[config.mk]
export PLATFORM = ihp-sg13g2
export DESIGN_NAME = uart_tx
export DESIGN_NICKNAME = d
export VERILOG_FILES = /design/src/rtl/uart_pkg.sv /design/src/rtl/uart_bit_timer.sv /design/src/rtl/uart_tx.sv
export SDC_FILE = /design/constraint.sdc
export NUM_CORES = 1
export LEC_CHECK = 0
export BUFFER_PORTS_ARGS = -buffer_cell sg13g2_buf_2
export CORE_AREA = 35 35 110 143
export DETAILED_ROUTE_END_ITERATION = 8
export DIE_AREA = 0 0 145 178
export PLACE_DENSITY = 0.5
export SETUP_SLACK_MARGIN = 0.05
export SLEW_MARGIN = 20
export SYNTH_ARGS = -nofsm -noshare
export SYNTH_HDL_FRONTEND = slang
export SYNTH_SLANG_ARGS = --single-unit
[constraint.sdc]
create_clock -name clk -period 2.2 [get_ports clk]
set_clock_uncertainty 0.15 [all_clocks]
set_input_delay 0.22 -clock clk [delete_from_list [all_inputs] [get_ports clk]]
set_output_delay 0.22 -clock clk [all_outputs]
set_load 0.01 [all_outputs]
[src/rtl/uart_pkg.sv]
// Shared types and constants for the UART transmit/receive blocks.
package uart_pkg;

    typedef enum logic [1:0] {IDLE, START, DATA, STOP} uart_state_t;

    localparam int unsigned CLK_FREQ_HZ          = 50_000_000;
    localparam int unsigned BAUD                 = 115200;
    localparam int unsigned DEFAULT_CLKS_PER_BIT = CLK_FREQ_HZ / BAUD;

endpackage

[src/rtl/uart_bit_timer.sv]
// Bit-period counter: ticks every CLKS_PER_BIT cycles while enabled, realigned by clear.
module uart_bit_timer #(
    parameter int unsigned CLKS_PER_BIT = 434
) (
    input  logic clk,
    input  logic rst,
    input  logic clear,
    input  logic en,
    output logic tick
);

    localparam int unsigned CntW = (CLKS_PER_BIT > 1) ? $clog2(CLKS_PER_BIT) : 1;
    localparam logic [CntW-1:0] CntMax = CntW'(CLKS_PER_BIT - 1);

    logic [CntW-1:0] cnt_q, cnt_d;

    always_comb begin
        cnt_d = cnt_q;
        if (clear) begin
            cnt_d = '0;
        end else if (en) begin
            cnt_d = (cnt_q == CntMax) ? '0 : cnt_q + CntW'(1);
        end
    end

    always_ff @(posedge clk) begin
        if (rst) begin
            cnt_q <= '0;
        end else begin
            cnt_q <= cnt_d;
        end
    end

    assign tick = en && !clear && (cnt_q == CntMax);

endmodule

[src/rtl/uart_tx.sv]
// UART transmitter: one byte per valid/ready handshake, sent as start, LSB-first data, stop.
module uart_tx
    import uart_pkg::*;
#(
    parameter int unsigned CLKS_PER_BIT = DEFAULT_CLKS_PER_BIT,
    parameter int unsigned DATA_BITS    = 8,
    parameter int unsigned STOP_BITS    = 1
) (
    input  logic                 clk,
    input  logic                 rst,
    input  logic [DATA_BITS-1:0] tx_data,
    input  logic                 tx_valid,
    output logic                 tx_ready,
    output logic                 tx,
    output logic                 busy,
    output logic                 tx_done
);

    localparam int unsigned IdxW = $clog2(DATA_BITS);
    localparam logic [IdxW-1:0] LastIdx  = IdxW'(DATA_BITS - 1);
    localparam logic            LastStop = 1'(STOP_BITS - 1);

    uart_state_t          state_q;
    logic [DATA_BITS-1:0] shift_q;
    logic [IdxW-1:0]      bit_idx_q;
    logic                 stop_idx_q;
    logic                 tx_q;
    logic                 done_q;
    logic                 handshake;
    logic                 tick;

    assign tx_ready  = (state_q == IDLE);
    assign busy      = !tx_ready;
    assign tx        = tx_q;
    assign tx_done   = done_q;
    assign handshake = tx_valid && tx_ready;

    // Clearing on acceptance aligns every bit boundary to the handshake edge.
    uart_bit_timer #(
        .CLKS_PER_BIT(CLKS_PER_BIT)
    ) u_bit_timer (
        .clk  (clk),
        .rst  (rst),
        .clear(handshake),
        .en   (state_q != IDLE),
        .tick (tick)
    );

    always_ff @(posedge clk) begin
        if (rst) begin
            state_q    <= IDLE;
            shift_q    <= '0;
            bit_idx_q  <= '0;
            stop_idx_q <= 1'b0;
            tx_q       <= 1'b1;
            done_q     <= 1'b0;
        end else begin
            done_q <= 1'b0;
            unique case (state_q)
                IDLE: begin
                    if (tx_valid) begin
                        shift_q   <= tx_data;
                        bit_idx_q <= '0;
                        tx_q      <= 1'b0;
                        state_q   <= START;
                    end
                end
                START: begin
                    if (tick) begin
                        tx_q    <= shift_q[0];
                        state_q <= DATA;
                    end
                end
                DATA: begin
                    if (tick) begin
                        if (bit_idx_q == LastIdx) begin
                            tx_q       <= 1'b1;
                            stop_idx_q <= 1'b0;
                            state_q    <= STOP;
                        end else begin
                            // Next bit is shift_q[1]; the register shifts in the same edge.
                            tx_q      <= shift_q[1];
                            shift_q   <= shift_q >> 1;
                            bit_idx_q <= bit_idx_q + IdxW'(1);
                        end
                    end
                end
                STOP: begin
                    if (tick) begin
                        if (stop_idx_q == LastStop) begin
                            done_q  <= 1'b1;
                            state_q <= IDLE;
                        end else begin
                            stop_idx_q <= stop_idx_q + 1'b1;
                        end
                    end
                end
                default: begin
                    tx_q    <= 1'b1;
                    state_q <= IDLE;
                end
            endcase
        end
    end

endmodule

# Yosys cells after proc, flatten, opt, wreduce, memory -nomap -nowiden
# Index checks and enable logic that the tools add are counted.
dict set report classes {
  add_sub_neg 3
  n_eq_ne 12
  mux 27
  n_bitwise 2
  n_reduce_logical 16
}
# op n
set ops {}
lappend ops {{$mux 8} 3}
lappend ops {{$pmux 8 s2} 1}
lappend ops {{$ne 2x2->1 const B} 7}
lappend ops {{$mux 2} 6}
lappend ops {{$reduce_and 4->1} 3}
lappend ops {{$add 9x1->9 const B} 1}
lappend ops {{$eq 9x9->1 const B} 1}
lappend ops {{$mux 1} 9}
lappend ops {{$mux 3} 3}
lappend ops {{$mux 9} 1}
lappend ops {{$pmux 2 s4} 1}
lappend ops {{$pmux 3 s2} 1}
lappend ops {{$reduce_and 6->1} 1}
lappend ops {{$reduce_bool 2->1} 3}
lappend ops {{$eq 2x2->1 const B} 2}
lappend ops {{$add 3x1->3 const B} 1}
lappend ops {{$eq 3x3->1 const B} 1}
lappend ops {{$logic_and 1x1->1} 3}
lappend ops {{$pmux 1 s3} 1}
lappend ops {{$reduce_bool 3->1} 1}
lappend ops {{$reduce_or 3->1} 1}
lappend ops {{$eq 2x1->1 const B} 1}
lappend ops {{$logic_not 1->1} 2}
lappend ops {{$logic_not 2->1} 1}
lappend ops {{other kinds (4)} 5}
dict set report word_totals {
  ff_bits 25
  in_bits 11
  out_inout_bits 4
  elab_cells 67
}

# Depth between registers and ports, before layout
# Gate-level depths: netlist of run 1.
dict set report depth {
  depth_word 7
  mapped_depth 9
  mapped_depth_nobuf 6
}

# Modules after synthesis
# Synthesis of run 1 repeated with hierarchy kept, for this count alone.
dict set report unflattened {
  hier_cells 146
  area_unflattened_um2 2451.3
}
# mod n_inst cells_per_inst area_per_inst_um2 seq_area_each_um2
set modules_own_cells {}
lappend modules_own_cells {uart_tx 1 94 1594.9 734.8}
lappend modules_own_cells {uart_bit_timer 1 52 856.4 440.9}

# Worst setup path before layout of run 1
# No wires, ideal clock.
dict set report synth_path {
  kind {reg2reg}
  start {reg u_bit_timer.cnt_q[2]}
  end {reg shift_q[0]}
  setup_ps 127
  t_arrival_ps 1033
  required_time_ps 1923
  path_slack_ps 890
  stages_incl_launch_ff 7
  path_buffers 1
  period_less_slack_ps 1310
  path_cell_list {dfrbpq_1 > or3_1 > nor4_2 > and3_1 > buf_8 > a22oi_1 > a21oi_2}
}
dict set report synth_via {
  elab_chain_len 4
}
# item line_no
set synth_rtl {}
lappend synth_rtl {{start, declared} uart_bit_timer.sv:15} ;# logic [CntW-1:0] cnt_q, cnt_d;
lappend synth_rtl {{start signal, assigned} uart_bit_timer.sv:30} ;# cnt_q <= cnt_d;
lappend synth_rtl {{$eq 9x9->1} uart_bit_timer.sv:34} ;# assign tick = en && !clear && (cnt_q == CntMax);
lappend synth_rtl {{$logic_and 1x1->1} uart_bit_timer.sv:34}
lappend synth_rtl {{$ne 2x2->1 (no line)} n/a}
lappend synth_rtl {{$reduce_and 4->1 (no line)} n/a}
lappend synth_rtl {{end signal, assigned} uart_tx.sv:62} ;# shift_q <= tx_data;
lappend synth_rtl {{end signal, assigned} uart_tx.sv:83} ;# shift_q <= shift_q >> 1;
lappend synth_rtl {{end, declared} uart_tx.sv:24} ;# logic [DATA_BITS-1:0] shift_q;
# No other way between the ends.
# A chain may end at the register's enable or synchronous reset.

# Worst setup path after layout of run 1
# Ends and elaborated chain as after synthesis.

==> metrics.md, run 1 <==
| Metric | Value |
|---|---|
| Crit path launch type | register |
| Max-slew violation count | 0 |
| Via Count | 965 |
| CTS tree | done |
| Power density cells | 320 nW/um2 |
| Via density | 5.61 |
| Initial antenna violation count | 0 |
| Rows | 27 |
| N_taps | 0 |
| Hold Path Sink | shift_q[7] |
| Metal3 WL | 1.78 mm |
| Antenna cells | 0 |
| Largest net degree at the start of global routing | 9 |
| Measured slew at the worst slew-check pin | 0.352 ns |
| Clock transition at path regs | 0.05 ns |
| Crit Path Class | reg2reg |
| Post-CTS setup buffer count | 0 |
| Pins over their fanout limit | 0 |
| Share of layout cells above drive strength 1 | 16.9% |
| Maximum fanout along the worst path | 8 |
| Worst hold path depth | 3 |
| CTS H-tree depth | 2 |
| Slew headroom | 86.0% |
| I/O pins | 15 |
| Status | finished clean |
| DRC | 0 |
| Routability cong. | 0.495 |
| Synth Area per Inst | 17.5 um2 |
| Initial core utilization | 29.8% |
| Total Wirelength | 3.89 mm |
| Gate Count Post-Synth | 130 |
| Tmin final | 1.53 ns |
| Clk sink count | 24 |
| Final setup violation count | 0 |
| CTS buffer count | 5 |
| Clock Tree Buf Depth | 2 |
| Period utilization | 69.7% |
| Reg2Reg Depth | 5 |
| Synth unique cells | 31 |
| Routed Antenna Nets | 0 |
| R2R Setup Slk | 0.67 ns |
| Dpl hpwl | 3.13 mm |
| Drt first pass iters | 4 |
| Hold path startpoint | tx_data[7] |
| Worst Path Arrival | 1.45 ns |
| Wire per inst | 22.6 um |
| Die area | 25800 um2 |
| Worst-Skew Late Latency | 0.19 ns |
| Routed wl Metal4 | 102 um |
| Required @ worst endpoint | 2.12 ns |
| Critical R2R Capture | shift_q[0] |
| Final WS setup | 0.667 ns |
| Area Growth Syn to Fin | 14.2% |
| Reg2reg start | u_bit_timer.cnt_q[2] |
| Yosys top cell area share | 51.6% |
| Fmax | 652 MHz |
| Core area | 7640 um2 |
| Chip width | 145 um |
| Top Metal Used | Metal4 |
| Critical path, cell by cell | or3_1 -> nor4_2 -> and3_1 -> a22oi_1 -> a21oi_2 |
| Filler Cell Count | 505 |
| Setup TNS | 0 ns |
| Synthesized area | 2280 um2 |
| Register area share after synthesis | 51.6% |
| Lkg Pwr | 321 nW |
| Top FF cell, synth | dfrbpq_1 |
| First-pass GRT wire length | 6.10 mm |
| Grt total ovfl | 0 |
| Max-cap violations | 0 |
| VDD IR max | 2.26 mV |
| Post-layout util | 34.1% |
| Fin. Hold Viols | 0 |
| Total track usage | 2.14% |
| Die H | 178 um |
| RSZ-0062 raised after global routing | false |
| Syn. warnings | 1 |
| Worst slack at placement | 0.690 ns |
| DRT iter0 DRCs | 66 |
| Fin nets | 185 |
| Synth area leader | dfrbpq_1 |
| CP peak stage delay | 0.33 ns |
| Hold Crit Class | in2reg |
| Vias in the first global route | 968 |
| Metal2 WL | 2.00 mm |
| Yosys reg bits | 24 |
| Critical-path top delay cell | nor4_2 |
| Root buffer cell | buf_4 |
| CP Capture Type | register |
| I/O Buffers | 14 |
| Synth top area cells | dfrbpq_1 52%, nand2_1 5.4%, a21oi_2 4.5% |
-- per-layer routing --
| layer | GRT usage, % | up-vias |
|---|---|---|
| Metal5 | 0 | - |
| Metal4 | 0 | 0 |
| Metal3 | 3.62 | 24 |
| Metal2 | 5.11 | 411 |
| Metal1 | - | 530 |
-- state kept, by name (all words and copies together) (netlist names) --
| signal | count |
|---|---|
| state_q | 2 |
| shift_q | 8 |
| tx | 1 |
| u_bit_timer.cnt_q | 9 |
| tx_done | 1 |
| bit_idx_q | 3 |
-- final cells by class --
type | count | area [um2] | share of cell area [%]
Sequential cell | 24 | 1180 | 45.1
Multi-Input combinational cell | 95 | 980 | 37.6
Timing Repair Buffer | 20 | 180 | 6.89
Tie cell | 24 | 174 | 6.69
Clock buffer | 5 | 72.6 | 2.79
Inverter | 4 | 23.6 | 0.905
-- cells in the mapped netlist, types with 2 or more instances --
master	number
dfrbpq_1	24
nand2_1	17
nor2_1	14
a22oi_1	9
a21oi_2	7
xor2_1	6
a21oi_1	5
nand3b_1	4
or2_1	4
xnor2_1	4
a21o_1	3
inv_1	3
nand2b_1	3
nand3_1	3
nand4_1	3
buf_2	2
buf_8	2
nor2b_1	2
nor3_1	2
o21ai_1	2
-- worst max path at each step --
stage | from | to | slack [ns] | cells past startpoint
final | u_bit_timer.cnt_q[2] | shift_q[0] | 0.67 | 5
after global routing | u_bit_timer.cnt_q[2] | shift_q[0] | 0.56 | 5
after CTS | u_bit_timer.cnt_q[2] | shift_q[0] | 0.67 | 5
after detailed placement | u_bit_timer.cnt_q[2] | shift_q[0] | 0.69 | 5
after global placement | u_bit_timer.cnt_q[2] | shift_q[0] | 0.72 | 5
after floorplan | u_bit_timer.cnt_q[2] | shift_q[0] | 0.89 | 6
-- placed cells by master (no fill, tap or decap) --
cell / n
nor2b_1: 2
xor2_1: 6
inv_1: 3
buf_1: 5
or3_1: 1
nand3_1: 3
buf_2: 14
o21ai_1: 2
or4_2: 1
nand4_1: 3
tiehi: 24
nand2_1: 17
a21oi_2: 7
buf_4: 5
dlygate4sd3_1: 1
nor3_1: 2
a221oi_1: 1
dfrbpq_1: 24
and3_1: 1
xnor2_1: 4
and2_1: 1
a21oi_1: 5
nor4_1: 1
nor2_1: 14
inv_2: 1
or2_1: 4
nor4_2: 1
a22oi_1: 9
nand2b_1: 3
nand3b_1: 4
a21o_1: 3
-- critical path: cells and delay by family, from the launching register on --
kind	cells	cell delay [ns]
simple gates	3	0.82
compound gates	2	0.21
flops	1	0.23
-- cells by family (layout without fill, tap and decap cells) --
kind of cell    Yosys count  count (layout)  synth area share, %
simple gates             58              58                 22.8
other cells               1              24                0.318
buf+inv                  10              29                 5.17
xor+xnor                 10              10                 6.37
compound gates           27              27                 13.8
flops                    24              24                 51.6
-- power by group --
group | switching [mW] | total, mW | internal [mW]
registers | 0.00533 | 0.608 | 0.602
clock network | 0.0891 | 0.173 | 0.0838
logic | 0.0300 | 0.0519 | 0.0219
total | 0.124 | 0.833 | 0.708
-- what timing repair did --
item | 4_1_cts | 5_1_grt
endpoints found under the hold margin | 0 | 1
endpoints found under the setup margin | 0 | 0
hold buffers | 0 | 1
resized for setup | 0 | 0
-- per-stage QoR --
stage	power, mW	std cells	hold slack, ns	instance area (um2)
CTS	0.842	171	0.00928	2590
global placement	0.666	166	0.140	2520
floorplan	0.651	153	0.120	2450
finish	0.833	172	0.0648	2610
detailed placement	0.667	166	0.145	2520
global route	0.867	172	0.0665	2610
(Power assumes the default switching activity.)
==> run 2: changes to the inputs <==
--- a/config.mk
+++ b/config.mk
@@ -9,7 +9,7 @@
 export CORE_AREA = 35 35 110 143
 export DETAILED_ROUTE_END_ITERATION = 8
 export DIE_AREA = 0 0 145 178
-export PLACE_DENSITY = 0.5
+export PLACE_DENSITY = 0.52
 export SETUP_SLACK_MARGIN = 0.05
 export SLEW_MARGIN = 20
 export SYNTH_ARGS = -nofsm -noshare
==> constraint.sdc (replaced) <==
create_clock -name clk -period 1.4 [get_ports clk]
set_clock_uncertainty 0.15 [all_clocks]
set_input_delay 0.14 -clock clk [delete_from_list [all_inputs] [get_ports clk]]
set_output_delay 0.14 -clock clk [all_outputs]
set_load 0.01 [all_outputs]
==> metrics.md, run 2 (synthesized netlist as in run 1, its figures left out) <==
| Metric | Value |
|---|---|
| Final setup violation count | 0 (unchanged) |
| I/O pins | 15 (unchanged) |
| DRT iter0 DRCs | 28 (-58%) |
| Area Growth Syn to Fin | 17.3% |
| CP Capture Type | register |
| Top Registers | u_bit_timer.cnt_q: 9 flops, shift_q: 8 flops, bit_idx_q: 3 flops |
| Worst Path Arrival | 1.22 ns (-0.23 ns) |
| Initial core utilization | 29.8% (unchanged) |
| Maximum fanout along the worst path | 6 (-2) |
| Routed Antenna Nets | 0 (unchanged) |
| Pins over their fanout limit | 0 (unchanged) |
| Largest net degree at the start of global routing | 9 (unchanged) |
| Hold Crit Class | in2reg |
| Status | finished clean |
| Period utilization | 92.4% (+23 points) |
| I/O Buffers | 14 (unchanged) |
| Critical path, cell by cell | or3_1 -> or4_2 -> a21o_2 -> buf_4 -> nand2_1 -> a21oi_2 |
| Measured slew at the worst slew-check pin | 0.189 ns (-0.163 ns) |
| N_taps | 0 (unchanged) |
| Reg2reg start | u_bit_timer.cnt_q[1] |
| Max-slew violation count | 0 (unchanged) |
| Max FFs per register | 9 (unchanged) |
| Share of layout cells above drive strength 1 | 19.2% (+2.3 points) |
| Critical Path Start | u_bit_timer.cnt_q[1] |
| Post-CTS setup buffer count | 0 (unchanged) |
| Chip width | 145 um (unchanged) |
| Die H | 178 um (unchanged) |
| Crit path launch type | register |
| Worst Hold Margin | 0.0433 ns (-0.0215 ns) |
| Worst-Skew Late Latency | 0.19 ns (about the same) |
| Grt total ovfl | 0 (unchanged) |
| Worst Setup EP | shift_q[0] |
| GR peak layer | Metal2 |
| Drt first pass iters | 4 (unchanged) |
| Metal3 Use GR | 3.77% (+0.15 points) |
| Setup TNS | 0 ns (unchanged) |
| Initial antenna violation count | 0 (unchanged) |
| Via Count | 968 (+0.31%) |
| Metal4 Resource Use GR | 0% (unchanged) |
| Clk sink count | 24 (unchanged) |
| Via density | 5.47 (-2.5%) |
| CTS buffer count | 5 (unchanged) |
| Rows | 27 (unchanged) |
| DRC | 0 (unchanged) |
| Biggest register | u_bit_timer.cnt_q |
| Vias in the first global route | 995 (+2.8%) |
| Antenna cells | 0 (unchanged) |
| Clock Tree Buf Depth | 2 (unchanged) |
| Dpl hpwl | 3.27 mm (+4.5%) |
| Slew headroom | 92.5% (+6.5 points) |
| Total track usage | 2.22% (+0.076 points) |
| Tmin final | 1.29 ns (-0.239 ns) |
| Die area | 25800 um2 (unchanged) |
| Power density cells | 493 nW/um2 (+54%) |
| Crit Path Class | reg2reg |
| Clock transition at path regs | 0.05 ns (about the same) |
| Required @ worst endpoint | 1.32 ns (-0.80 ns) |
| CP peak stage delay | 0.27 ns (-0.06 ns) |
| Reg2Reg Depth | 6 (+1) |
| GRT Metal2 Usage | 5.27% (+0.16 points) |
| CTS tree | done |
| R2R Setup Slk | 0.11 ns (-0.56 ns) |
| Wire per inst | 23.3 um (+3.3%) |
| Critical-path top delay cell | or4_2 |
| VDD IR max | 8.00 mV (+250%) |
| Hold path startpoint | tx_data[1] |
| Fin nets | 190 (+2.7%) |
| Total Wirelength | 4.13 mm (+6.3%) |
| Critical R2R Capture | shift_q[0] |
| CTS H-tree depth | 2 (unchanged) |
| Core area | 7640 um2 (unchanged) |
| Max-cap violations | 0 (unchanged) |
| Routability cong. | 0.491 (-0.89%) |
| Most frequent cells in the layout | 24 x dfrbpq_1, 24 x tiehi, 16 x nand2_1 |
| RSZ-0062 raised after global routing | false |
| First-pass GRT wire length | 6.31 mm (+3.4%) |
| Lkg Pwr | 318 nW (-0.93%) |
| Fin. Hold Viols | 0 (unchanged) |
| Root buffer cell | buf_4 |
| Fmax | 773 MHz (+18%) |
-- run 2: final cells by class --
| type | instances | area (um2) |
|---|---|---|
| Sequential cell | 24 | 1180 |
| Inverter | 4 | 23.6 |
| Timing Repair Buffer | 25 | 234 |
| Tie cell | 24 | 174 |
| Clock buffer | 5 | 72.6 |
| Fill cell | 506 | 4970 |
| Multi-Input combinational cell | 95 | 996 |
-- run 2: worst min path at each step --
stage | slack [ns] | cells past startpoint | to
2_1_floorplan | 0.04 | 1 | shift_q[3]
3_3_place_gp | 0.15 | 2 | shift_q[3]
3_5_place_dp | 0.15 | 2 | shift_q[0]
4_1_cts | 0.03 | 3 | shift_q[1]
5_1_grt | 0.03 | 3 | shift_q[1]
6_report | 0.04 | 3 | shift_q[1]
-- run 2: what timing repair did --
action | 4_1_cts | 5_1_grt
gates resized for setup | 1 | 3
hold endpoints to repair | 6 | 0
hold buffers | 2 | 0
endpoints found under the setup margin | 1 | 10
-- run 2: routing by layer --
metal   up-vias  share of wire (%)  routed length (um)
Metal1      539                  -                   -
Metal2      427                 56                2300
Metal3        2                 44                1830
Metal4        0              0.048                   2
Metal5        -                  0                   0
-- run 2: critical path: cells and delay by family (launching register included) --
| family | cells | cell delay [ns] |
|---|---|---|
| simple gates | 3 | 0.50 |
| buf+inv | 1 | 0.10 |
| compound gates | 2 | 0.23 |
| flops | 1 | 0.20 |
-- run 2: where the power goes --
group          internal [mW]  switching, mW
sequential             0.946        0.00826
clock                  0.132          0.145
combinational         0.0383         0.0490
total                   1.12          0.202
-- run 2: per-stage QoR --
step	worst slack, ns	power (mW)	std cells	cell area [um2]	utilization, %
6_report	0.106	1.32	177	2680	35.0
5_1_grt	0.0522	1.37	177	2680	35.0
4_1_cts	0.0852	1.34	177	2670	34.9
3_5_place_dp	0.0533	1.05	170	2550	33.4
3_3_place_gp	0.124	1.05	170	2550	33.4
2_1_floorplan	0.0900	1.02	153	2450	-
==> run 3: changes to the inputs <==
--- a/config.mk
+++ b/config.mk
@@ -6,12 +6,13 @@
 export NUM_CORES = 1
 export LEC_CHECK = 0
 export BUFFER_PORTS_ARGS = -buffer_cell sg13g2_buf_2
-export CORE_AREA = 35 35 110 143
+export CORE_AREA = 35 35 113 146
 export DETAILED_ROUTE_END_ITERATION = 8
-export DIE_AREA = 0 0 145 178
-export PLACE_DENSITY = 0.52
+export DIE_AREA = 0 0 148 181
+export PLACE_DENSITY = 0.51
 export SETUP_SLACK_MARGIN = 0.05
 export SLEW_MARGIN = 20
 export SYNTH_ARGS = -nofsm -noshare
 export SYNTH_HDL_FRONTEND = slang
+export SYNTH_HIERARCHICAL = 1
 export SYNTH_SLANG_ARGS = --single-unit
==> metrics.md, run 3 <==
| Metric | Value |
|---|---|
| Max-cap violations | 0 (unchanged) |
| Top FF cell, synth | dfrbpq_1 |
| Max FFs per register | 9 (unchanged) |
| Fin nets | 226 (+19%) |
| Critical R2R Capture | shift_q[3] |
| Switch Pwr | 0.212 mW (+4.6%) |
| Final WS setup | -0.0149 ns (-0.121 ns) |
| Hold Crit Class | in2reg |
| Clock transition at path regs | 0.05 ns (about the same) |
| Lkg Pwr | 329 nW (+3.5%) |
| Initial antenna violation count | 0 (unchanged) |
| Most instantiated cells after synthesis | 24 x dfrbpq_1, 18 x nor3_1, 16 x a21oi_1 |
| Via Count | 1117 (+15%) |
| Root buffer cell | buf_4 |
| Multi-input gate area | 1170 um2 (+18%) |
| Die area | 26800 um2 (+3.8%) |
| Die H | 181 um (+1.7%) |
| Worst-Skew Late Latency | 0.19 ns (about the same) |
| Synthesized area | 2450 um2 (+7.5%) |
| I/O pins | 15 (unchanged) |
| Pins over their fanout limit | 0 (unchanged) |
| Vias in the first global route | 1190 (+20%) |
| Maximum fanout along the worst path | 8 (+2) |
| Crit path launch type | register |
| Setup TNS | -0.0528 ns (-0.0528 ns) |
| Synth area leader | dfrbpq_1 |
| Largest net degree at the start of global routing | 9 (unchanged) |
| Wire per inst | 21.6 um (-7.5%) |
| Share of layout cells above drive strength 1 | 19.7% (+0.51 points) |
| VDD IR max | 4.41 mV (-45%) |
| Dpl hpwl | 3.73 mm (+14%) |
| Gate Count Post-Synth | 146 (+12%) |
| Gate power share | 8.1% (+1.5 points) |
| Drt first pass iters | 4 (unchanged) |
| Slew headroom | 87.8% (-4.7 points) |
| Crit Path Class | reg2reg |
| Tmin final | 1.41 ns (+0.121 ns) |
| Synth top area cells | dfrbpq_1 48%, nor3_1 6.7%, a21oi_1 5.9% |
| N_taps | 0 (unchanged) |
| Final setup violation count | 6 (+6) |
| Failing checks | negative setup slack |
| Storage element area | 1180 um2 (+0.15%) |
| Fmax | 707 MHz (-8.6%) |
| Total track usage | 2.40% (+0.18 points) |
| DRT iter0 DRCs | 31 (+11%) |
| Worst hold path depth | 4 (+1) |
| Measured slew at the worst slew-check pin | 0.306 ns (+0.117 ns) |
| I/O Buffers | 14 (unchanged) |
| CTS tree | done |
| Post-layout util | 37.2% (+2.2 points) |
| Synth unique cells | 34 (+9.7%) |
| Total power | 1.35 mW (+2.1%) |
| RSZ-0062 raised after global routing | true |
| Worst Path Arrival | 1.34 ns (+0.12 ns) |
| CTS H-tree depth | 2 (unchanged) |
| Routability cong. | 0.453 (-7.7%) |
| Sw frac | 15.7% (+0.37 points) |
| Yosys reg bits | 24 (unchanged) |
| Sequential power share | 71.2% (-1.2 points) |
| Hold path startpoint | rst |
| Max-slew violation count | 0 (unchanged) |
| Reg2reg start | state_q[0] |
| Rows | 28 (+3.7%) |
| Status | finished with violations |
| Hold Path Sink | u_bit_timer/cnt_q[7] |
| Area Growth Syn to Fin | 24.9% |
| Grt total ovfl | 0 (unchanged) |
| Power density cells | 440 nW/um2 (-11%) |
| Routed Antenna Nets | 0 (unchanged) |
| P_int | 1.14 mW (+1.7%) |
| Fin. Hold Viols | 0 (unchanged) |
| Initial core utilization | 29.8% (-0.059 points) |
| CTS buffer count | 5 (unchanged) |
| DRC | 0 (unchanged) |
| Yosys top cell area share | 48.0% (-3.6 points) |
| Via density | 5.24 (-4.1%) |
| Syn. warnings | 4 (+3) |
| Period utilization | 101% (+8.6 points) |
| Clock Tree Buf Depth | 2 (unchanged) |
| Total Wirelength | 4.60 mm (+11%) |
| Clk sink count | 24 (unchanged) |
| Clock power frac | 20.7% (-0.3 points) |
| Filler Cell Count | 556 (+9.9%) |
| Antenna cells | 0 (unchanged) |
| Required @ worst endpoint | 1.32 ns (about the same) |
| Core area | 8230 um2 (+7.7%) |
| Synth Area per Inst | 16.8 um2 (-4.3%) |
| Chip width | 148 um (+2.1%) |
| R2R Setup Slk | -0.01 ns (-0.12 ns) |
| Count leader, synth | dfrbpq_1 |
| Most frequent cells in the layout | 24 x tiehi, 24 x buf_1, 23 x dfrbpq_1 |
| Register area share after synthesis | 48.0% (-3.6 points) |
| CP Capture Type | register |
| Top Registers | u_bit_timer/cnt_q: 9 flops, shift_q: 8 flops, bit_idx_q: 3 flops |
| First-pass GRT wire length | 7.37 mm (+17%) |
| Biggest register | u_bit_timer/cnt_q |
| Reg2Reg Depth | 9 (+3) |
-- run 3: cell types whose count changed after synthesis, moves of 2 or more --
cell,before,now
nand2b_2,0,2
nand3b_1,4,0
a21oi_1,5,16
nand4_1,3,5
a22oi_1,9,0
a21oi_2,7,1
o21ai_1,2,4
mux2_1,0,4
xnor2_1,4,2
mux2_2,0,3
nor3_1,2,18
and4_1,0,2
inv_1,3,5
nand2_1,17,9
-- run 3: final cells by class --
| cell class | instances | share of cell area (%) |
|---|---|---|
| flip-flops and latches | 24 | 38.5 |
| multi-input cells | 109 | 38.3 |
| repair buffers | 46 | 14.3 |
| tie cells | 24 | 5.69 |
| clock buffers | 5 | 2.37 |
| inverters | 5 | 0.889 |
-- run 3: how the worst max path moves through the flow --
stage,startpoint,to,slack [ns],cells after the start
after global routing,state_q[0],shift_q[7],-0.11,9
after floorplan,state_q[0],bit_idx_q[0],-0.16,10
after CTS,state_q[0],shift_q[5],-0.03,9
after global placement,state_q[0],shift_q[7],-0.008,9
final,state_q[0],shift_q[3],-0.01,9
after detailed placement,state_q[0],shift_q[5],-0.02,9
-- run 3: cell families (layout without fill, tap and decap cells) --
| kind of cell | Yosys count | in the layout | synth area share [%] |
|---|---|---|---|
| other | 2 | 24 | 0.592 |
| AO/OA/AOI/OAI | 24 | 24 | 9.62 |
| buffers and inverters | 11 | 56 | 4.66 |
| multiplexers | 7 | 7 | 5.40 |
| XOR/XNOR | 8 | 8 | 4.74 |
| AND/OR/NAND/NOR | 70 | 70 | 27.0 |
| flip-flops | 24 | 24 | 48.0 |
-- run 3: routing by layer --
metal,wire length (um),global-route usage (%)
Metal4,46,0
Metal5,0,0
Metal2,3000,6.65
Metal3,1560,3.26
-- run 3: stage by stage --
| step | hold WS (ns) | cell area (um2) | instances | worst slack, ns |
|---|---|---|---|---|
| finish | 0.0539 | 3060 | 213 | -0.0149 |
| global placement | 0.133 | 2900 | 203 | -0.00783 |
| global route | 0.0708 | 3060 | 213 | -0.112 |
| detailed placement | 0.137 | 2900 | 203 | -0.0226 |
| CTS | 0.0541 | 3020 | 212 | -0.0269 |
| floorplan | 0.0487 | 2630 | 168 | -0.159 |
-- run 3: worst max-delay path: stages (launching register included) --
cell and delay (ns):
dfrbpq_2 0.19, or2_2 0.08, and4_1 0.14, nand4_1 0.14, nor2_2 0.10, nand2_2 0.08
a21o_1 0.16, buf_8 0.10, nor3_1 0.11, nor3_1 0.05
-- run 3: power by group through the flow --
| stage | combinational [mW] | clock (mW) | sequential, mW |
|---|---|---|---|
| after floorplan | 0.0621 | 0 | 0.970 |
| after global placement | 0.0982 | 0 | 0.971 |
| after detailed placement | 0.100 | 0 | 0.971 |
| after global routing | 0.121 | 0.315 | 0.960 |
| after CTS | 0.104 | 0.294 | 0.959 |
| final | 0.109 | 0.279 | 0.960 |
-- run 3: what timing repair did --
| item | 4_1_cts | 5_1_grt |
|---|---|---|
| gates resized for setup | 1 | 6 |
| hold buffers | 2 | 0 |
| pin swaps | 3 | 9 |
| setup endpoints to repair | 13 | 17 |
| setup buffers | 2 | 2 |
| endpoints found under the hold margin | 2 | 0 |
